The PDK used here is ASAP7 with modified .lib files: the timing, capacitance and power values were changed, while the .lef, .gds and wire RC files are unchanged. All results below are for the modified .lib, and differ from what the original PDK gives.

<file path="src/rtl/arc4_core.sv">
// ----------------------------------------------------------------------------
// arc4_core -- parametrised ARC4 (RC4 / RC4-drop[N]) decryption engine.
//
// Owns a 256x8 S-box (s_mem, single port, 1-cycle synchronous read). A run
// initialises S, performs the key schedule, optionally discards DROP_N
// keystream bytes, and decrypts a length-prefixed ciphertext into plaintext
// memory.
//
// Parameters
//   KEY_BYTES  key length in bytes (1..16); key byte 0 is the most significant
//   DROP_N     keystream bytes discarded after the key schedule (0..1023)
//
// Ports
//   clk        system clock, rising edge
//   rst_n      asynchronous active-low reset
//   en         start request, sampled only while rdy=1
//   rdy        idle and able to accept en
//   key        key, latched on an accepted en
//   ct_addr    ciphertext memory address (data returns one cycle later)
//   ct_rddata  ciphertext read data
//   pt_addr    plaintext write address
//   pt_rddata  plaintext read data (unused, kept for port compatibility)
//   pt_wrdata  plaintext write data
//   pt_wren    plaintext write strobe, one cycle per byte
//
// Handshake: a run starts on any rising clock edge where en && rdy. rdy drops
// the following cycle and stays low until the final plaintext byte has been
// written; it returns high in the cycle after that write, and en may already
// be high in that cycle for a back-to-back run. en while rdy=0 is ignored.
// ----------------------------------------------------------------------------

// 256x8 single-port S-box storage. q reflects mem[addr] from the previous
// cycle; a write and a read to the same address return the old contents.
module s_mem (
    input  logic       clk,
    input  logic [7:0] addr,
    input  logic [7:0] data,
    input  logic       wren,
    output logic [7:0] q
);
    logic [7:0] mem [256];

    always_ff @(posedge clk) begin
        if (wren) begin
            mem[addr] <= data;
        end
        q <= mem[addr];
    end
endmodule

module arc4_core #(
    parameter int KEY_BYTES = 3,
    parameter int DROP_N    = 0
) (
    input  logic                   clk,
    input  logic                   rst_n,
    input  logic                   en,
    output logic                   rdy,
    input  logic [8*KEY_BYTES-1:0] key,
    output logic [7:0]             ct_addr,
    input  logic [7:0]             ct_rddata,
    output logic [7:0]             pt_addr,
    input  logic [7:0]             pt_rddata,
    output logic [7:0]             pt_wrdata,
    output logic                   pt_wren
);

    typedef enum logic [3:0] {
        IDLE,
        INIT,
        KSA_RD_I,
        KSA_RD_J,
        KSA_WR_I,
        KSA_WR_J,
        DROP,
        LEN_RD,
        LEN_WR,
        PRGA_RD_I,
        PRGA_RD_J,
        PRGA_WR_I,
        PRGA_WR_J,
        PRGA_RD_K,
        PRGA_XOR
    } state_t;

    state_t state;

    logic [8*KEY_BYTES-1:0] key_q;
    logic [7:0]             i;
    logic [7:0]             j;
    logic [7:0]             si;        // S[i] as read before the swap
    logic [7:0]             sj;        // S[j] as read before the swap
    logic [7:0]             k;         // message byte index, 1..L
    logic [7:0]             len;       // message length from ct[0]
    logic [3:0]             key_idx;   // i mod KEY_BYTES as a wrapping counter
    logic [9:0]             drop_cnt;
    logic                   dropping;  // PRGA steps belong to the drop phase

    logic [7:0] s_addr;
    logic [7:0] s_data;
    logic       s_wren;
    logic [7:0] s_q;

    logic [7:0] key_byte;
    logic [7:0] j_next;

    logic [7:0] unused_pt;
    assign unused_pt = pt_rddata;

    s_mem u_s_mem (
        .clk  (clk),
        .addr (s_addr),
        .data (s_data),
        .wren (s_wren),
        .q    (s_q)
    );

    // Key byte 0 sits in the top byte of the key vector.
    always_comb begin
        key_byte = 8'(key_q >> (8 * (KEY_BYTES - 1 - int'(key_idx))));
    end

    // j update: the key byte only contributes during the key schedule.
    always_comb begin
        j_next = j + s_q;
        if (state == KSA_RD_J) begin
            j_next = j_next + key_byte;
        end
    end

    // S-box port steering. Read states present an address and the next state
    // consumes s_q. The swap writes S[i] first and S[j] second, so i == j
    // writes the same old value twice and leaves S unchanged.
    always_comb begin
        s_addr = 8'h00;
        s_data = 8'h00;
        s_wren = 1'b0;
        case (state)
            INIT: begin
                s_addr = i;
                s_data = i;
                s_wren = 1'b1;
            end
            KSA_RD_I, PRGA_RD_I: begin
                s_addr = i;
            end
            KSA_RD_J, PRGA_RD_J: begin
                s_addr = j_next;
            end
            KSA_WR_I, PRGA_WR_I: begin
                s_addr = i;
                s_data = s_q;
                s_wren = 1'b1;
            end
            KSA_WR_J, PRGA_WR_J: begin
                s_addr = j;
                s_data = si;
                s_wren = 1'b1;
            end
            PRGA_RD_K: begin
                s_addr = si + sj;
            end
            default: begin
                s_addr = 8'h00;
            end
        endcase
    end

    // The pad byte only exists in s_q during PRGA_XOR, so the XOR is formed
    // there; in every other state the output shows the registered length,
    // which is what LEN_WR writes and is zero out of reset.
    always_comb begin
        if (state == PRGA_XOR) begin
            pt_wrdata = ct_rddata ^ s_q;
        end else begin
            pt_wrdata = len;
        end
    end

    always_ff @(posedge clk or negedge rst_n) begin
        if (!rst_n) begin
            state    <= IDLE;
            rdy      <= 1'b1;
            pt_wren  <= 1'b0;
            pt_addr  <= 8'h00;
            ct_addr  <= 8'h00;
            key_q    <= '0;
            i        <= 8'h00;
            j        <= 8'h00;
            si       <= 8'h00;
            sj       <= 8'h00;
            k        <= 8'h00;
            len      <= 8'h00;
            key_idx  <= 4'h0;
            drop_cnt <= 10'd0;
            dropping <= 1'b0;
        end else begin
            pt_wren <= 1'b0;
            case (state)
                IDLE: begin
                    if (en) begin
                        key_q    <= key;
                        rdy      <= 1'b0;
                        i        <= 8'h00;
                        ct_addr  <= 8'h00;   // held at 0 until LEN_RD reads ct[0]
                        drop_cnt <= 10'd0;
                        dropping <= 1'b0;
                        state    <= INIT;
                    end
                end

                INIT: begin
                    i <= i + 8'd1;           // wraps to 0 for the key schedule
                    if (i == 8'd255) begin
                        j       <= 8'h00;
                        key_idx <= 4'h0;
                        state   <= KSA_RD_I;
                    end
                end

                KSA_RD_I: state <= KSA_RD_J;

                KSA_RD_J: begin
                    si    <= s_q;
                    j     <= j_next;
                    state <= KSA_WR_I;
                end

                KSA_WR_I: begin
                    sj    <= s_q;
                    state <= KSA_WR_J;
                end

                KSA_WR_J: begin
                    if (i == 8'd255) begin
                        i <= 8'h00;
                        j <= 8'h00;
                        state <= (DROP_N == 0) ? LEN_RD : DROP;
                    end else begin
                        i <= i + 8'd1;
                        if (key_idx == 4'(KEY_BYTES - 1)) begin
                            key_idx <= 4'h0;
                        end else begin
                            key_idx <= key_idx + 4'd1;
                        end
                        state <= KSA_RD_I;
                    end
                end

                DROP: begin
                    if (drop_cnt == 10'(DROP_N)) begin
                        dropping <= 1'b0;
                        state    <= LEN_RD;
                    end else begin
                        drop_cnt <= drop_cnt + 10'd1;
                        dropping <= 1'b1;
                        i        <= i + 8'd1;
                        state    <= PRGA_RD_I;
                    end
                end

                // ct_addr has been 0 since the run started, so ct[0] is
                // already on ct_rddata here.
                LEN_RD: begin
                    len     <= ct_rddata;
                    pt_addr <= 8'h00;
                    pt_wren <= 1'b1;
                    state   <= LEN_WR;
                end

                LEN_WR: begin
                    if (len == 8'h00) begin
                        rdy   <= 1'b1;
                        state <= IDLE;
                    end else begin
                        i       <= i + 8'd1;
                        k       <= 8'd1;
                        ct_addr <= 8'd1;
                        state   <= PRGA_RD_I;
                    end
                end

                PRGA_RD_I: state <= PRGA_RD_J;

                PRGA_RD_J: begin
                    si    <= s_q;
                    j     <= j_next;
                    state <= PRGA_WR_I;
                end

                PRGA_WR_I: begin
                    sj    <= s_q;
                    state <= PRGA_WR_J;
                end

                PRGA_WR_J: begin
                    state <= dropping ? DROP : PRGA_RD_K;
                end

                PRGA_RD_K: begin
                    pt_addr <= k;
                    pt_wren <= 1'b1;
                    state   <= PRGA_XOR;
                end

                // k stops at L (at most 255), so the address never overflows.
                PRGA_XOR: begin
                    if (k == len) begin
                        rdy   <= 1'b1;
                        state <= IDLE;
                    end else begin
                        i       <= i + 8'd1;
                        k       <= k + 8'd1;
                        ct_addr <= k + 8'd1;
                        state   <= PRGA_RD_I;
                    end
                end

                default: begin
                    rdy   <= 1'b1;
                    state <= IDLE;
                end
            endcase
        end
    end

endmodule

</file>
<file path="config.mk">
export PLATFORM = asap7
export DESIGN_NAME = arc4_core
export DESIGN_NICKNAME = d
export VERILOG_FILES = /design/src/rtl/arc4_core.sv
export SDC_FILE = /design/constraint.sdc
export NUM_CORES = 2
export LEC_CHECK = 0
export BC_NLDM_LIB_FILES = /design/modified/asap7sc7p5t_AO_RVT_FF_nldm_211120.lib /design/modified/asap7sc7p5t_INVBUF_RVT_FF_nldm_220122.lib /design/modified/asap7sc7p5t_OA_RVT_FF_nldm_211120.lib /design/modified/asap7sc7p5t_SIMPLE_RVT_FF_nldm_211120.lib /design/modified/asap7sc7p5t_SEQ_RVT_FF_nldm_220123.lib
export BUFFER_PORTS_ARGS = -buffer_cell BUFx4_ASAP7_75t_R
export CORE_MARGIN = 1
export CORE_UTILIZATION = 56
export CORNER = BC
export DETAILED_ROUTE_END_ITERATION = 6
export PLACE_DENSITY = 0.74
export REMOVE_ABC_BUFFERS = 1
export SLEW_MARGIN = 15
export SYNTH_ARGS = -nofsm -noshare
export SYNTH_HDL_FRONTEND = slang
export SYNTH_SLANG_ARGS = --single-unit
</file>
<file path="constraint.sdc">
# times in ps, capacitances in fF
create_clock -name clk -period 970 [get_ports clk]
set_input_delay 242.5 -clock clk [delete_from_list [all_inputs] [get_ports clk]]
set_output_delay 242.5 -clock clk [all_outputs]
set_load 1 [all_outputs]
</file>
<file path="asap7_excerpts/config.mk">
# Some lines of asap7/config.mk
# The design's config.mk overrides what is set with ?=.
export DONT_USE_CELLS          = *x1p*_ASAP7* *xp*_ASAP7*
export DONT_USE_CELLS          += SDF* ICG*
export PLACE_DENSITY ?= 0.60
export MIN_ROUTING_LAYER       ?= M2
export MIN_CLK_ROUTING_LAYER   ?= M4
export MAX_ROUTING_LAYER       ?= M7
</file>
<file path="asap7_excerpts/tech.lef">
# Some lines of asap7/lef/asap7_tech_1x_201209.lef
LAYER M2
  TYPE ROUTING ;
  DIRECTION HORIZONTAL ;
  WIDTH 0.018 ;
  PITCH 0.045 0.036 ;
END M2
LAYER M3
  TYPE ROUTING ;
  DIRECTION VERTICAL ;
  PITCH 0.036 ;
  WIDTH 0.018 ;
END M3
LAYER M4
  TYPE ROUTING ;
  DIRECTION HORIZONTAL ;
  PITCH 0.048 ;
  WIDTH 0.024 ;
END M4
LAYER M5
  TYPE ROUTING ;
  DIRECTION VERTICAL ;
  PITCH 0.048 ;
  WIDTH 0.024 ;
END M5
LAYER M6
  TYPE ROUTING ;
  DIRECTION HORIZONTAL ;
  PITCH 0.064 ;
  WIDTH 0.032 ;
END M6
LAYER M7
  TYPE ROUTING ;
  DIRECTION VERTICAL ;
  PITCH 0.064 ;
  WIDTH 0.032 ;
  TYPE ROUTING ;
  DIRECTION VERTICAL ;
END M7
# Some lines of asap7/lef/asap7sc7p5t_28_R_1x_220121a.lef
SITE asap7sc7p5t
  CLASS CORE ;
  SIZE 0.054 BY 0.270 ;
END asap7sc7p5t
</file>
<file path="asap7_excerpts/setRC.tcl">
# Some lines of asap7/setRC.tcl
# kohm/um and fF/um, for estimates until the routed wires are extracted.
set_layer_rc -layer M2 -resistance 4.62311E-02 -capacitance 1.84542E-01
set_layer_rc -layer M3 -resistance 3.63251E-02 -capacitance 1.53955E-01
set_layer_rc -layer M4 -resistance 2.03083E-02 -capacitance 1.89434E-01
set_layer_rc -layer M5 -resistance 1.93005E-02 -capacitance 1.71593E-01
set_layer_rc -layer M6 -resistance 1.18619E-02 -capacitance 1.76146E-01
set_layer_rc -layer M7 -resistance 1.25311E-02 -capacitance 1.47030E-01
set_wire_rc -signal -resistance 3.23151E-02 -capacitance 1.73323E-01
set_wire_rc -clock -resistance 5.13971E-02 -capacitance 1.44549E-01
</file>
<file path="asap7_excerpts/modified/cells.lib">
/* modified .lib: these are not the original PDK's values */
/* An excerpt, not the whole library; the values are the modified ones that the flow read. Cells:
   for some kinds of gate, the type with the most total area after synthesis. It also covers part of
   the worst setup path after layout. Some of that path's arcs have their delay table, with only the
   index points near the path's slews and loads. Where several tables fit an arc's edges, the
   slowest sets its delay; tables that set no delay on this path are left out. The other tables are
   samples, cut to their first index points. All files have the units and conditions of the first.
   Everything else is left out. */
/* /design/modified/asap7sc7p5t_AO_RVT_FF_nldm_211120.lib (modified) */
library (asap7sc7p5t_AO_RVT_FF_nldm_211120) {
  delay_model : table_lookup;
  capacitive_load_unit (1,ff);
  leakage_power_unit : "1pW";
  time_unit : "1ps";
  voltage_unit : "1V";
  nom_voltage : 0.77;
  lu_table_template (delay_template_7x7_x1) {
    variable_1 : input_net_transition;
    variable_2 : total_output_net_capacitance;
  }
  power_lut_template (power_template_7x7_x1) {
    variable_1 : input_transition_time;
    variable_2 : total_output_net_capacitance;
  }
  cell (AO21x2_ASAP7_75t_R) {
    area : 0.10206;
    pin (Y) {
      direction : output;
      function : "(A1 * A2) + (B)";
      timing () {
        related_pin : "A2";
        timing_sense : positive_unate;
        timing_type : combinational;
        cell_fall (delay_template_7x7_x1) {
          index_1 ("10, 20, 40, 80");
          index_2 ("11.52, 23.04");
          values ( \
            "36.9655, 52.7444", \
            "40.3922, 56.1562", \
            "46.3382, 62.1276", \
            "54.3532, 70.3102" \
          );
        }
      }
    }
    pin (A1) {
      direction : input;
      capacitance : 0.892274;
      rise_capacitance : 0.892274;
      fall_capacitance : 0.882586;
    }
    pin (A2) {
      direction : input;
      capacitance : 0.915204;
      rise_capacitance : 0.915094;
      fall_capacitance : 0.915204;
    }
    pin (B) {
      direction : input;
      capacitance : 0.915568;
      rise_capacitance : 0.905207;
      fall_capacitance : 0.915568;
    }
  }
  cell (AOI21x1_ASAP7_75t_R) {
    area : 0.11664;
    leakage_power () {
      value : 83.2164;
    }
    pin (Y) {
      direction : output;
      function : "(!A1 * !B) + (!A2 * !B)";
      internal_power () {
        related_pin : "B";
        when : "(!A1 * !A2)";
        rise_power (power_template_7x7_x1) {
          index_1 ("5, 10");
          index_2 ("0.36, 0.72, 1.44");
          values ( \
            "0.240352, 0.243891, 0.247568", \
            "0.236307, 0.23827, 0.241734" \
          );
        }
      }
    }
    pin (A1) {
      direction : input;
      capacitance : 1.7853;
      rise_capacitance : 1.76152;
      fall_capacitance : 1.7853;
    }
    pin (A2) {
      direction : input;
      capacitance : 1.56927;
      rise_capacitance : 1.56793;
      fall_capacitance : 1.56927;
    }
    pin (B) {
      direction : input;
      capacitance : 1.78793;
      rise_capacitance : 1.78793;
      fall_capacitance : 1.78435;
    }
  }
}
/* /design/modified/asap7sc7p5t_INVBUF_RVT_FF_nldm_220122.lib (modified) */
library (asap7sc7p5t_INVBUF_RVT_FF_nldm_211120) {
  lu_table_template (delay_template_7x7_x1) {
    variable_1 : input_net_transition;
    variable_2 : total_output_net_capacitance;
  }
  cell (BUFx2_ASAP7_75t_R) {
    area : 0.0729;
    leakage_power () {
      value : 106.984;
    }
    pin (Y) {
      direction : output;
      function : "A";
    }
    pin (A) {
      direction : input;
      capacitance : 0.594353;
      rise_capacitance : 0.594353;
      fall_capacitance : 0.594007;
    }
  }
  cell (BUFx6f_ASAP7_75t_R) {
    area : 0.1458;
    pin (Y) {
      direction : output;
      function : "A";
      timing () {
        related_pin : "A";
        timing_sense : positive_unate;
        timing_type : combinational;
        cell_fall (delay_template_7x7_x1) {
          index_1 ("160, 320");
          index_2 ("23.04, 46.08");
          values ( \
            "44.5952, 53.6201", \
            "57.7228, 66.978" \
          );
        }
      }
    }
    pin (A) {
      direction : input;
      capacitance : 1.37315;
      rise_capacitance : 1.37315;
      fall_capacitance : 1.36951;
    }
  }
  cell (INVx1_ASAP7_75t_R) {
    area : 0.04374;
    leakage_power () {
      value : 31.9639;
    }
    pin (Y) {
      direction : output;
      function : "!A";
      timing () {
        related_pin : "A";
        timing_sense : negative_unate;
        timing_type : combinational;
        cell_fall (delay_template_7x7_x1) {
          index_1 ("40, 80, 160");
          index_2 ("11.52, 23.04");
          values ( \
            "49.0883, 80.9662", \
            "63.642, 96.14", \
            "83.3261, 125.581" \
          );
        }
      }
    }
    pin (A) {
      direction : input;
      capacitance : 0.786273;
      rise_capacitance : 0.78623;
      fall_capacitance : 0.786273;
    }
  }
}
/* /design/modified/asap7sc7p5t_OA_RVT_FF_nldm_211120.lib (modified) */
library (asap7sc7p5t_OA_RVT_FF_nldm_211120) {
  lu_table_template (delay_template_7x7_x1) {
    variable_1 : input_net_transition;
    variable_2 : total_output_net_capacitance;
  }
  cell (OA22x2_ASAP7_75t_R) {
    area : 0.1458;
    leakage_power () {
      value : 164.563;
    }
    pin (Y) {
      direction : output;
      function : "(A1 * B1) + (A1 * B2) + (A2 * B1) + (A2 * B2)";
      timing () {
        related_pin : "A2";
        timing_sense : positive_unate;
        timing_type : combinational;
        when : "(!A1 * B1 * !B2)";
        cell_fall (delay_template_7x7_x1) {
          index_1 ("40, 80");
          index_2 ("1.44, 2.88");
          values ( \
            "27.7092, 30.4856", \
            "34.8422, 37.768" \
          );
        }
      }
    }
    pin (A1) {
      direction : input;
      capacitance : 0.665787;
      rise_capacitance : 0.657454;
      fall_capacitance : 0.665787;
    }
    pin (A2) {
      direction : input;
      capacitance : 0.708054;
      rise_capacitance : 0.707724;
      fall_capacitance : 0.708054;
    }
    pin (B1) {
      direction : input;
      capacitance : 0.613891;
      rise_capacitance : 0.613891;
      fall_capacitance : 0.613515;
    }
    pin (B2) {
      direction : input;
      capacitance : 0.673845;
      rise_capacitance : 0.673845;
      fall_capacitance : 0.666667;
    }
  }
}
/* /design/modified/asap7sc7p5t_SIMPLE_RVT_FF_nldm_211120.lib (modified) */
library (asap7sc7p5t_SIMPLE_RVT_FF_nldm_250407) {
  lu_table_template (delay_template_7x7) {
    variable_1 : input_net_transition;
    variable_2 : total_output_net_capacitance;
  }
  power_lut_template (power_template_7x7) {
    variable_1 : input_transition_time;
    variable_2 : total_output_net_capacitance;
  }
  cell (AND3x1_ASAP7_75t_R) {
    area : 0.08748;
    cell_leakage_power : 130.254;
    leakage_power () {
      value : 130.254;
    }
    pin (Y) {
      direction : output;
      function : "(A * B * C)";
      internal_power () {
        related_pin : "C";
        rise_power (power_template_7x7) {
          index_1 ("5, 10, 20");
          index_2 ("0.72, 1.44");
          values ( \
            "0.398338, 0.409155", \
            "0.386592, 0.397293", \
            "0.375694, 0.382694" \
          );
        }
      }
    }
    pin (A) {
      direction : input;
      capacitance : 0.699055;
      rise_capacitance : 0.698092;
      fall_capacitance : 0.699055;
    }
    pin (B) {
      direction : input;
      capacitance : 0.655318;
      rise_capacitance : 0.655318;
      fall_capacitance : 0.643365;
    }
    pin (C) {
      direction : input;
      capacitance : 0.690596;
      rise_capacitance : 0.690596;
      fall_capacitance : 0.677821;
    }
  }
  cell (AND3x4_ASAP7_75t_R) {
    area : 0.20412;
    pin (Y) {
      direction : output;
      function : "(A * B * C)";
      timing () {
        related_pin : "A";
        timing_sense : positive_unate;
        timing_type : combinational;
        cell_fall (delay_template_7x7) {
          index_1 ("40, 80");
          index_2 ("46.08, 92.16, 184.32");
          values ( \
            "58.0539, 86.4338, 143.035", \
            "67.0742, 95.4207, 152.017" \
          );
        }
      }
    }
    pin (A) {
      direction : input;
      capacitance : 1.16123;
      rise_capacitance : 1.15906;
      fall_capacitance : 1.16123;
    }
    pin (B) {
      direction : input;
      capacitance : 1.11356;
      rise_capacitance : 1.11356;
      fall_capacitance : 1.07902;
    }
    pin (C) {
      direction : input;
      capacitance : 1.15152;
      rise_capacitance : 1.15152;
      fall_capacitance : 1.1158;
    }
  }
  cell (FAx1_ASAP7_75t_R) {
    area : 0.20412;
    cell_leakage_power : 159.973;
    leakage_power () {
      value : 159.973;
    }
    pin (CON) {
      direction : output;
      function : "(!A * !B) + (!A * !CI) + (!B * !CI)";
    }
    pin (SN) {
      direction : output;
      function : "(A * B * !CI) + (A * !B * CI) + (!A * B * CI) + (!A * !B * !CI)";
      timing () {
        related_pin : "A";
        timing_sense : non_unate;
        timing_type : combinational;
        cell_fall (delay_template_7x7) {
          index_1 ("20, 40");
          index_2 ("0.72, 1.44, 2.88");
          values ( \
            "29.3194, 38.1302, 55.4272", \
            "33.0527, 42.212, 59.8608" \
          );
        }
      }
    }
    pin (A) {
      direction : input;
      capacitance : 2.59497;
      rise_capacitance : 2.59497;
      fall_capacitance : 2.59258;
    }
    pin (B) {
      direction : input;
      capacitance : 2.84731;
      rise_capacitance : 2.84316;
      fall_capacitance : 2.84731;
    }
    pin (CI) {
      direction : input;
      capacitance : 2.09714;
      rise_capacitance : 2.09428;
      fall_capacitance : 2.09714;
    }
  }
  cell (NAND2x2_ASAP7_75t_R) {
    area : 0.1458;
    cell_leakage_power : 276.029;
    leakage_power () {
      value : 276.029;
    }
    pin (Y) {
      direction : output;
      function : "(!A) + (!B)";
    }
    pin (A) {
      direction : input;
      capacitance : 2.41395;
      rise_capacitance : 2.41395;
      fall_capacitance : 2.34162;
    }
    pin (B) {
      direction : input;
      capacitance : 2.55502;
      rise_capacitance : 2.55064;
      fall_capacitance : 2.55502;
    }
  }
  cell (NAND3x1_ASAP7_75t_R) {
    area : 0.16038;
    pin (Y) {
      direction : output;
      function : "(!A) + (!B) + (!C)";
      timing () {
        related_pin : "A";
        timing_sense : negative_unate;
        timing_type : combinational;
        cell_rise (delay_template_7x7) {
          index_1 ("10, 20, 40, 80");
          index_2 ("2.88, 5.76");
          values ( \
            "11.1879, 17.09", \
            "13.657, 19.5744", \
            "17.9099, 24.681", \
            "24.1438, 32.9331" \
          );
        }
      }
    }
    pin (A) {
      direction : input;
      capacitance : 1.63378;
      rise_capacitance : 1.62871;
      fall_capacitance : 1.63378;
    }
    pin (B) {
      direction : input;
      capacitance : 1.58925;
      rise_capacitance : 1.58925;
      fall_capacitance : 1.53764;
    }
    pin (C) {
      direction : input;
      capacitance : 1.53342;
      rise_capacitance : 1.53342;
      fall_capacitance : 1.47627;
    }
  }
  cell (NOR2x1_ASAP7_75t_R) {
    area : 0.08748;
    cell_leakage_power : 44.038;
    leakage_power () {
      value : 44.038;
    }
    pin (Y) {
      direction : output;
      function : "(!A * !B)";
      timing () {
        related_pin : "A";
        timing_sense : negative_unate;
        timing_type : combinational;
        cell_rise (delay_template_7x7) {
          index_1 ("5, 10, 20");
          index_2 ("0.72, 1.44, 2.88");
          values ( \
            "9.19834, 11.7593, 16.7682", \
            "10.8506, 13.4933, 18.5272", \
            "12.9791, 16.13, 21.7235" \
          );
        }
      }
    }
    pin (A) {
      direction : input;
      capacitance : 1.08944;
      rise_capacitance : 1.05275;
      fall_capacitance : 1.08944;
    }
    pin (B) {
      direction : input;
      capacitance : 1.10419;
      rise_capacitance : 1.10419;
      fall_capacitance : 1.10223;
    }
  }
  cell (OR3x1_ASAP7_75t_R) {
    area : 0.08748;
    cell_leakage_power : 133.236;
    leakage_power () {
      value : 133.236;
    }
    pin (Y) {
      direction : output;
      function : "(A) + (B) + (C)";
      timing () {
        related_pin : "A";
        timing_sense : positive_unate;
        timing_type : combinational;
        cell_fall (delay_template_7x7) {
          index_1 ("80, 160, 320");
          index_2 ("0.72, 1.44, 2.88, 5.76");
          values ( \
            "41.1133, 44.4523, 49.909, 59.2998", \
            "53.5735, 57.1677, 62.8552, 72.3497", \
            "73.6004, 77.4634, 83.6737, 93.5648" \
          );
        }
      }
    }
    pin (A) {
      direction : input;
      capacitance : 0.673306;
      rise_capacitance : 0.673306;
      fall_capacitance : 0.672041;
    }
    pin (B) {
      direction : input;
      capacitance : 0.631583;
      rise_capacitance : 0.619504;
      fall_capacitance : 0.631583;
    }
    pin (C) {
      direction : input;
      capacitance : 0.665656;
      rise_capacitance : 0.652158;
      fall_capacitance : 0.665656;
    }
  }
  cell (TIEHIx1_ASAP7_75t_R) {
    area : 0.04374;
    cell_leakage_power : 1.72104;
    leakage_power () {
      value : 1.72104;
    }
    pin (H) {
      direction : output;
      function : "1";
    }
  }
  cell (XNOR2x2_ASAP7_75t_R) {
    area : 0.16038;
    cell_leakage_power : 260.877;
    leakage_power () {
      value : 260.877;
    }
    pin (Y) {
      direction : output;
      function : "(A * B) + (!A * !B)";
      timing () {
        related_pin : "A";
        timing_sense : non_unate;
        timing_type : combinational;
        cell_rise (delay_template_7x7) {
          index_1 ("5, 10, 20");
          index_2 ("1.44, 2.88");
          values ( \
            "19.6985, 21.8526", \
            "20.7962, 22.9553", \
            "22.7173, 24.8737" \
          );
        }
      }
    }
    pin (A) {
      direction : input;
      capacitance : 1.01731;
      rise_capacitance : 1.01128;
      fall_capacitance : 1.01731;
    }
    pin (B) {
      direction : input;
      capacitance : 0.95348;
      rise_capacitance : 0.95348;
      fall_capacitance : 0.863124;
    }
  }
}
/* /design/modified/asap7sc7p5t_SEQ_RVT_FF_nldm_220123.lib (modified) */
library (asap7sc7p5t_SEQ_RVT_FF_nldm_220123) {
  lu_table_template (delay_template_7x7) {
    variable_1 : input_net_transition;
    variable_2 : total_output_net_capacitance;
  }
  power_lut_template (passive_power_template_7x1) {
    variable_1 : input_transition_time;
  }
  cell (DFFASRHQNx1_ASAP7_75t_R) {
    area : 0.37908;
    pin (QN) {
      direction : output;
      function : "IQN";
      timing () {
        related_pin : "CLK";
        timing_sense : non_unate;
        timing_type : rising_edge;
        cell_rise (delay_template_7x7) {
          index_1 ("5, 10, 20");
          index_2 ("5.76, 11.52, 23.04, 46.08");
          values ( \
            "43.1072, 55.7837, 79.4871, 126.054", \
            "44.2822, 56.9872, 80.6398, 127.39", \
            "46.3695, 59.0697, 82.7226, 129.482" \
          );
        }
      }
    }
    pin (CLK) {
      direction : input;
      capacitance : 0.649066;
      rise_capacitance : 0.649066;
      fall_capacitance : 0.648816;
    }
    pin (D) {
      direction : input;
      capacitance : 0.804223;
      rise_capacitance : 0.804223;
      fall_capacitance : 0.800459;
    }
    pin (RESETN) {
      direction : input;
      capacitance : 1.03575;
      rise_capacitance : 1.03575;
      fall_capacitance : 1.03239;
    }
    pin (SETN) {
      direction : input;
      capacitance : 1.50215;
      rise_capacitance : 1.49912;
      fall_capacitance : 1.50215;
    }
    ff (IQN,IQNN) {
      clear : "!SETN";
      clocked_on : "CLK";
      next_state : "!D";
      preset : "!RESETN";
    }
  }
  cell (DFFHQNx1_ASAP7_75t_R) {
    area : 0.2916;
    leakage_power () {
      value : 176.317;
    }
    pin (QN) {
      direction : output;
      function : "IQN";
    }
    pin (CLK) {
      direction : input;
      capacitance : 0.673393;
      rise_capacitance : 0.667509;
      fall_capacitance : 0.673393;
      internal_power () {
        when : "(!D * !QN)";
        fall_power (passive_power_template_7x1) {
          index_1 ("5, 10, 20");
          values ( \
            "0.737237, 0.731286, 0.72599" \
          );
        }
      }
    }
    pin (D) {
      direction : input;
      capacitance : 0.801542;
      rise_capacitance : 0.801542;
      fall_capacitance : 0.79884;
    }
    ff (IQN,IQNN) {
      clocked_on : "CLK";
      next_state : "!D";
    }
  }
}
</file>
# results with the modified .lib
* Word level (Yosys, flattened, before mapping)
Memory sizes are Yosys's and may differ from the RTL's. A register that Yosys moved wholly into a read port is not among the register bits.
Cells that the tools add are included.
** Cells by class
- Reductions and logical operators :: 28
- Multiplexer cells :: 42
- Equal/unequal tests :: 26
- Add/sub/neg operators :: 8
- Bitwise gates (word level) :: 2
- Shift-type cells :: 1
** Operator list (count)
- two-way mux 8 bit :: 10
- one-hot mux 4 bit (15 select lines) :: 1
- one-hot mux 8 bit (2 select lines) :: 3
- one-hot mux 8 bit (3 select lines) :: 2
- one-hot mux 8 bit (6 select lines) :: 1
- two-way mux 4 bit :: 9
- one-hot mux 8 bit (4 select lines) :: 1
- right shift 24 x 32 -> 8 bit :: 1
- equality test 4 bit (second input constant) :: 7
- adder 8 bit :: 3
- two-way mux 10 bit :: 2
- one-hot mux 10 bit (2 select lines) :: 1
- adder 8 x 1 -> 8 bit (second input constant) :: 2
- equality test 4 x 3 -> 1 bit (second input constant) :: 4
- != test 2 bit (second input constant) :: 7
- equality test 4 x 2 -> 1 bit (second input constant) :: 3
- OR reduction 12 bit :: 1
- adder 10 x 1 -> 10 bit (second input constant) :: 1
- zero test 10 bit :: 1
- nonzero test 2 bit :: 5
- OR reduction 2 bit :: 5
- OR reduction 5 bit :: 2
- AND reduction 3 bit :: 3
- equality test 8 bit :: 1
- other kinds (19) :: 31
** Word-level totals
- Memories :: 1
- Word-level logic and storage cells :: 123
- Memory bits (writable) :: 2048
- Bits in registers :: 109
** Memories
- u_s_mem.mem :: depth 256, width 8, rd ports 1, clocked after memory_dff 1, write ports 1, RTL line 41 : logic [7:0] mem [256];

* Depth between registers and ports, before layout
- Word-level depth :: 5
- Depth in mapped cells :: 21
- Depth with buffers taken out :: 18

* Hierarchy
Synthesis repeated with hierarchy kept, for this count alone.
** Unflattened totals
- Cells, all modules :: 11800
- Area, all modules :: 1503.781 um^2
** Modules (own cells, without submodules)
- s_mem :: cells each 10984, times used 1, area an instance 1392.915 um^2
- arc4_core :: cells each 816, times used 1, area an instance 110.866 um^2

* Least setup slack after synthesis
Ideal clock, no wire load.
- Kind :: input port to output port
- From :: input ct_rddata[6]
- To :: output pt_wrdata[6]
- Cell stages on the path :: 2
- Slack :: 446.3 ps
- Arrival time :: 281.2 ps
- Path buffers :: 0
- Cells stage by stage :: XNOR2x2 -> AO21x1
** Between the ends
- Cells in the longest elaborated chain, start to end :: 2
** RTL lines
- start, declared :: RTL line 61 : input logic [7:0] ct_rddata,
- XOR 8 bit :: RTL line 174 : pt_wrdata = ct_rddata ^ s_q;
- two-way mux 8 bit :: RTL line 173 : if (state == PRGA_XOR) begin
- end, declared :: RTL line 64 : output logic [7:0] pt_wrdata,
No other way between the ends.

* Worst setup path after layout
- From :: register key_idx[0]
- To :: register u_s_mem.q[7], read port of u_s_mem.mem
** Between the ends
- Cells in the longest elaborated chain, start to end :: 5
** RTL lines
- start, declared :: RTL line 95 : logic [3:0] key_idx;
- start signal, assigned :: RTL line 244 : key_idx <= key_idx + 4'd1;
- subtractor 2 x 4 -> 5 bit :: RTL line 120 : key_byte = 8'(key_q >> (8 * (KEY_BYTES - 1 - int'(key_idx))));
- right shift 24 x 32 -> 8 bit :: RTL line 120
- adder 8 bit :: RTL line 127 : j_next = j_next + key_byte;
- two-way mux 8 bit :: RTL line 126 : if (state == KSA_RD_J) begin
- one-hot mux 8 bit (4 select lines) :: RTL line 138 : case (state)
- end, declared :: RTL line 39 : output logic [7:0] q
No other way between the ends.
A chain may end at the register's enable or synchronous reset.

* Use of the excerpt's cells after synthesis
** Instances and area
- DFFHQNx1 :: count 2056, area of all instances 599.530 um^2
- AOI21x1 :: count 2136, area of all instances 249.143 um^2
- AND3x1 :: count 1640, area of all instances 143.467 um^2
- BUFx2 :: count 1098, area of all instances 80.044 um^2
- DFFASRHQNx1 :: count 109, area of all instances 41.320 um^2
- OA22x2 :: count 253, area of all instances 36.887 um^2
- INVx1 :: count 693, area of all instances 30.312 um^2
- OR3x1 :: count 315, area of all instances 27.556 um^2
- NAND2x2 :: count 185, area of all instances 26.973 um^2
- NOR2x1 :: count 116, area of all instances 10.148 um^2
- XNOR2x2 :: count 37, area of all instances 5.934 um^2
- BUFx6f :: count 27, area of all instances 3.937 um^2
- FAx1 :: count 10, area of all instances 2.041 um^2
- NAND3x1 :: count 2, area of all instances 0.321 um^2
- AO21x2 :: count 1, area of all instances 0.102 um^2
- TIEHIx1 :: count 1, area of all instances 0.044 um^2
- types not in the excerpt (41) :: count 3022, area of all instances 344.686 um^2
- total :: count 11701, area of all instances 1602.444 um^2

* Worst setup path after layout, arc by arc
Extracted parasitics: loads include the wires, and delays are computed at the effective capacitance, not at the whole load.
** Launch
- Kind :: flip-flop to flip-flop
- Launch clock arrival :: 89.0 ps
** Arc by arc
- DFFASRHQNx1 :: timing arc CLK to QN, transitions rise to rise, wire delay to the input 0.0 ps, input transition 17.5 ps, fanout 14, output load 12.75 fF, cell delay 59.9 ps
- INVx1 :: timing arc A to Y, transitions rise to fall, wire delay to the input 0.9 ps, input transition 67.7 ps, fanout 12, output load 12.99 fF, cell delay 62.5 ps
- OR3x1 :: timing arc A to Y, transitions fall to fall, wire delay to the input 1.6 ps, input transition 92.6 ps, fanout 2, output load 2.67 fF, cell delay 51.0 ps
- NAND3x1 :: timing arc A to Y, transitions fall to rise, wire delay to the input 0.2 ps, input transition 24.7 ps, fanout 3, output load 4.08 fF, cell delay 17.1 ps
- AND3x1 :: timing arc C to Y, transitions rise to rise, wire delay to the input 0.2 ps, input transition 25.6 ps, fanout 1, output load 2.75 fF, cell delay 27.4 ps
- FAx1 :: timing arc A to SN, transitions rise to fall, wire delay to the input 0.2 ps, input transition 22.5 ps, fanout 1, output load 0.81 fF, cell delay 30.9 ps
- OR3x1 :: timing arc C to Y, transitions fall to fall, wire delay to the input 0.1 ps, input transition 22.5 ps, fanout 2, output load 3.36 fF, cell delay 37.8 ps
- AO21x2 :: timing arc A2 to Y, transitions fall to fall, wire delay to the input 0.6 ps, input transition 29.9 ps, fanout 15, output load 20.23 fF, cell delay 48.7 ps
- AND3x4 :: timing arc A to Y, transitions fall to fall, wire delay to the input 6.3 ps, input transition 73.0 ps, fanout 48, output load 58.85 fF, cell delay 48.7 ps
- OR3x4 :: timing arc A to Y, transitions fall to fall, wire delay to the input 45.3 ps, input transition 169.4 ps, fanout 66, output load 89.69 fF, cell delay 141.8 ps
- BUFx6f :: timing arc A to Y, transitions fall to fall, wire delay to the input 39.2 ps, input transition 210.6 ps, fanout 29, output load 30.14 fF, cell delay 45.0 ps
- OA22x2 :: timing arc A2 to Y, transitions fall to fall, wire delay to the input 18.7 ps, input transition 67.1 ps, fanout 1, output load 0.84 fF, cell delay 31.3 ps
- AND3x1 :: timing arc C to Y, transitions fall to fall, wire delay to the input 0.1 ps, input transition 9.8 ps, fanout 1, output load 2.81 fF, cell delay 18.8 ps
- OR3x1 :: timing arc C to Y, transitions fall to fall, wire delay to the input 1.2 ps, input transition 19.8 ps, fanout 1, output load 2.17 fF, cell delay 33.3 ps
- AOI21x1 :: timing arc A2 to Y, transitions fall to rise, wire delay to the input 0.4 ps, input transition 21.0 ps, fanout 1, output load 3.35 fF, cell delay 20.8 ps
- OR4x1 :: timing arc C to Y, transitions rise to rise, wire delay to the input 0.8 ps, input transition 62.3 ps, fanout 1, output load 1.06 fF, cell delay 26.1 ps
- AO221x1 :: timing arc B1 to Y, transitions rise to rise, wire delay to the input 0.1 ps, input transition 12.2 ps, fanout 1, output load 0.87 fF, cell delay 22.6 ps
** End of the path
- Arrival time :: 928.7 ps
- Required time :: 1051.8 ps
- Slack :: 123.1 ps

# results with the modified .lib
==> results.toml <==
[drt]
wl_m4_um = 8030
wl_per_cell_um = 3.93
ant_nets = 0
first_iter_violations = 3673
vias = 119000
dr.pass1.iters = 5
wirelength_um = 45400
top_layer_used = "M7"
drc = 0
vias_per_cell = 10.3
m2_length_um = 13600
wl_m3_um = 21900

[sta]
slew_violations = 115
worst_pin_slew_ps = 457
rsz0062_at_grt = "no"
hold_slack_ps = 31.9
period_share = 0.873
final-hold-violation-count = 0
fmax_mhz = 1180
finClkSkew_ps = 14.0
finalSetupViolations = 0
fin_crit_ps = 847
fin_ws_ps = 123
slew_headroom = -0.428

[finish]
final_core_util = 0.571
fin_area_mm2 = 0.00162
layout_common_cells = "2,136 x AOI21x1, 2,056 x DFFHQNx1, 1,637 x AND3x1"
drive_gt1_frac = 0.188
final_net_count = 10900
regArea_um2 = 641
area_delta_synth_final_pct = 1.31
diodes = 0
layout_commonest_cell = "AOI21x1"
fillers = 13100
multi_input_area_um2 = 822

[setup_path]
startpoint = "key_idx[0]"
critical_path_class = "register to register"
cp-start-kind = "register"
worstRegToRegCells = 16
reg2reg_from = "key_idx[0]"
crit_path_max_fanout = 66
critical_path_required_ps = 1052
cp.arrival_ps = 929
end_kind = "register"

[placement]
place_congestion = 0.611
post-dp-hpwl_um = 27500
place_area_mm2 = 0.00155
place_ws_ps = 183
io_buffers = 60

[yosys]
synth_flop_cell = "DFFHQNx1"
ys_seq_elements = 2165
synth_seq_area_share = 0.400
synth_cells = 11700
synthArstFlopShare = 0.0503
yosys_warnings = 1
synth_cell_types = 57
avgSynthCellArea_um2 = 0.137
netlist_area_mm2 = 0.00160

[power_and_ir_drop]
switching_share = 0.511
power_frac_comb = 0.616
leakagePower_nw = 1460
p_sw_mw = 11.7
p_per_area_mw_per_mm2 = 14100
seqPwrFrac = 0.251
power.internal_mw = 11.2
clkPwrFrac = 0.133
irDropWorstVdd_uv = 12300

[global_routing]
grt_overflow = 0
grtUsageTotal = 0.169
grt_pass1_vias = 103000
grt_pass1_wl_um = 64900
grt_max_degree = 138

[die]
die-area_mm2 = 0.00308
die_h_um = 55.5
pin_count = 69
num_rows = 197
initial_core_util = 0.564
die_x_um = 55.5
core-area_mm2 = 0.00284

[worst_hold_path]
worstHoldStart = "ct_addr[4]"
hp-class = "register to register"
hold_depth = 1

[flow_run]
cap_violations = 0

[clocking]
clock_latency_ps = 97
cts_resized = 0
hold_buffers = 0
cts_root_buffer = "BUFx16f"
clockBufferDepth = 3
cts_setup_buffers = 0
htree_num_levels = 3
cts.sinks = 2165
cts_inserted_buffers = 116
cts_tree = "built"
cts.clk_slew.worst_paths_ps = 17

[status]
violations = "slew limit"
status = "finished, violations left"
Yosys cell counts, types with 10 or more instances:
| cell type | instances | area share |
|---|---|---|
| INVx1 | 693 | 0.019 |
| AND2x2 | 68 | 0.0037 |
| AO31x2 | 32 | 0.0047 |
| BUFx6f | 27 | 0.0025 |
| BUFx4f | 26 | 0.0019 |
| AND3x1 | 1640 | 0.090 |
| AO21x1 | 287 | 0.016 |
| OA33x2 | 123 | 0.011 |
| NAND2x1 | 66 | 0.0036 |
| OAI22x1 | 114 | 0.010 |
| OR2x2 | 238 | 0.013 |
| DFFHQNx1 | 2056 | 0.37 |
| BUFx2 | 1098 | 0.050 |
| OA22x2 | 253 | 0.023 |
| XNOR2x2 | 37 | 0.0037 |
| FAx1 | 10 | 0.0013 |
| OR4x1 | 180 | 0.011 |
| AND4x1 | 652 | 0.042 |
| NAND2x2 | 185 | 0.017 |
| NOR3x1 | 15 | 0.0015 |
| AOI21x1 | 2136 | 0.16 |
| DFFASRHQNx1 | 109 | 0.026 |
| NOR2x1 | 116 | 0.0063 |
| OA221x2 | 18 | 0.0026 |
| OA21x2 | 182 | 0.012 |
| AO22x1 | 48 | 0.0039 |
| OA211x2 | 158 | 0.012 |
| OR3x1 | 315 | 0.017 |
| OAI21x1 | 52 | 0.0038 |
| OA222x2 | 44 | 0.0048 |
| AO221x1 | 74 | 0.0067 |
| AO32x1 | 160 | 0.012 |
| OA31x2 | 108 | 0.015 |
| BUFx3 | 240 | 0.013 |
| AND5x1 | 65 | 0.0047 |
logic make-up (layout without fill, tap and decap cells):
| kind of cell | after synthesis | count (layout) | synth area share |
|---|---|---|---|
| other cells | 1 | 109 | 0.0000273 |
| buf+inv | 2100 | 1259 | 0.0880 |
| simple gates | 3558 | 3558 | 0.211 |
| compound gates | 3812 | 3812 | 0.294 |
| fa+ha+maj | 18 | 18 | 0.00193 |
| xor+xnor | 47 | 47 | 0.00471 |
| flops | 2165 | 2165 | 0.400 |
power groups by stage:
| stage | registers (mW) | clock network, mW | logic, mW |
|---|---|---|---|
| 5_1_grt | 5.77 | 3.12 | 14.3 |
| 4_1_cts | 5.73 | 3.03 | 13.7 |
| 3_3_place_gp | 5.84 | 0 | 13.6 |
| 6_report | 5.73 | 3.05 | 14.1 |
| 2_1_floorplan | 5.78 | 0 | 10.8 |
| 3_5_place_dp | 5.86 | 0 | 13.6 |
routing by layer:
metal / GRT usage / vias to the layer above
M5: 0.0373 / 70
M7: 0.00182 / -
M6: 0.00645 / 12
M3: 0.342 / 11900
M4: 0.0633 / 1103
M2: 0.379 / 65700
M1: - / 40700
cell type report:
cell class | count | share of cell area
Clock inverter | 55 | 0.00388
Tie cell | 109 | 0.00294
Timing Repair Buffer | 345 | 0.0235
Multi-Input combinational cell | 7435 | 0.506
Clock buffer | 162 | 0.0393
Inverter | 697 | 0.0188
Tap cell | 593 | 0.0107
Sequential cell | 2165 | 0.395
path summary, 6_finish.rpt:
check,end,slack (ps)
max,u_s_mem.q[7],123
min,ct_addr[4],32
max reg2reg,u_s_mem.q[7],123
min reg2reg,ct_addr[4],32
max in group asynchronous,si[1],728
min in group asynchronous,key_q[11],167
sequential cells by signal, indices dropped and copies added (netlist names):
name         flops
u_s_mem.q        8
len              8
rdy              1
state            4
j                8
pt_wren          1
i                8
ct_addr          8
pt_addr          8
si               8
sj               8
dropping         1
u_s_mem.mem   2048
drop_cnt        10
key_q           24
k                8
key_idx          4
critical path: stages, from the launching register on:
cell and delay, ps:
DFFASRHQNx1 60, INVx1 63, OR3x1 51, NAND3x1 17, AND3x1 27, FAx1 31, OR3x1 38, AO21x2 49
AND3x4 49, OR3x4 142, BUFx6f 45, OA22x2 31, AND3x1 19, OR3x1 33, AOI21x1 21, OR4x1 26
AO221x1 23
stage by stage:
stage | instances | setup TNS (ps) | power, mW
2_1_floorplan | 10400 | -2558070 | 16.6
3_3_place_gp | 11300 | 0 | 19.4
3_5_place_dp | 11300 | 0 | 19.5
4_1_cts | 11600 | 0 | 22.4
5_1_grt | 11600 | 0 | 23.2
6_report | 11600 | 0 | 22.9
No activity file was read; power rests on OpenSTA's default activity.
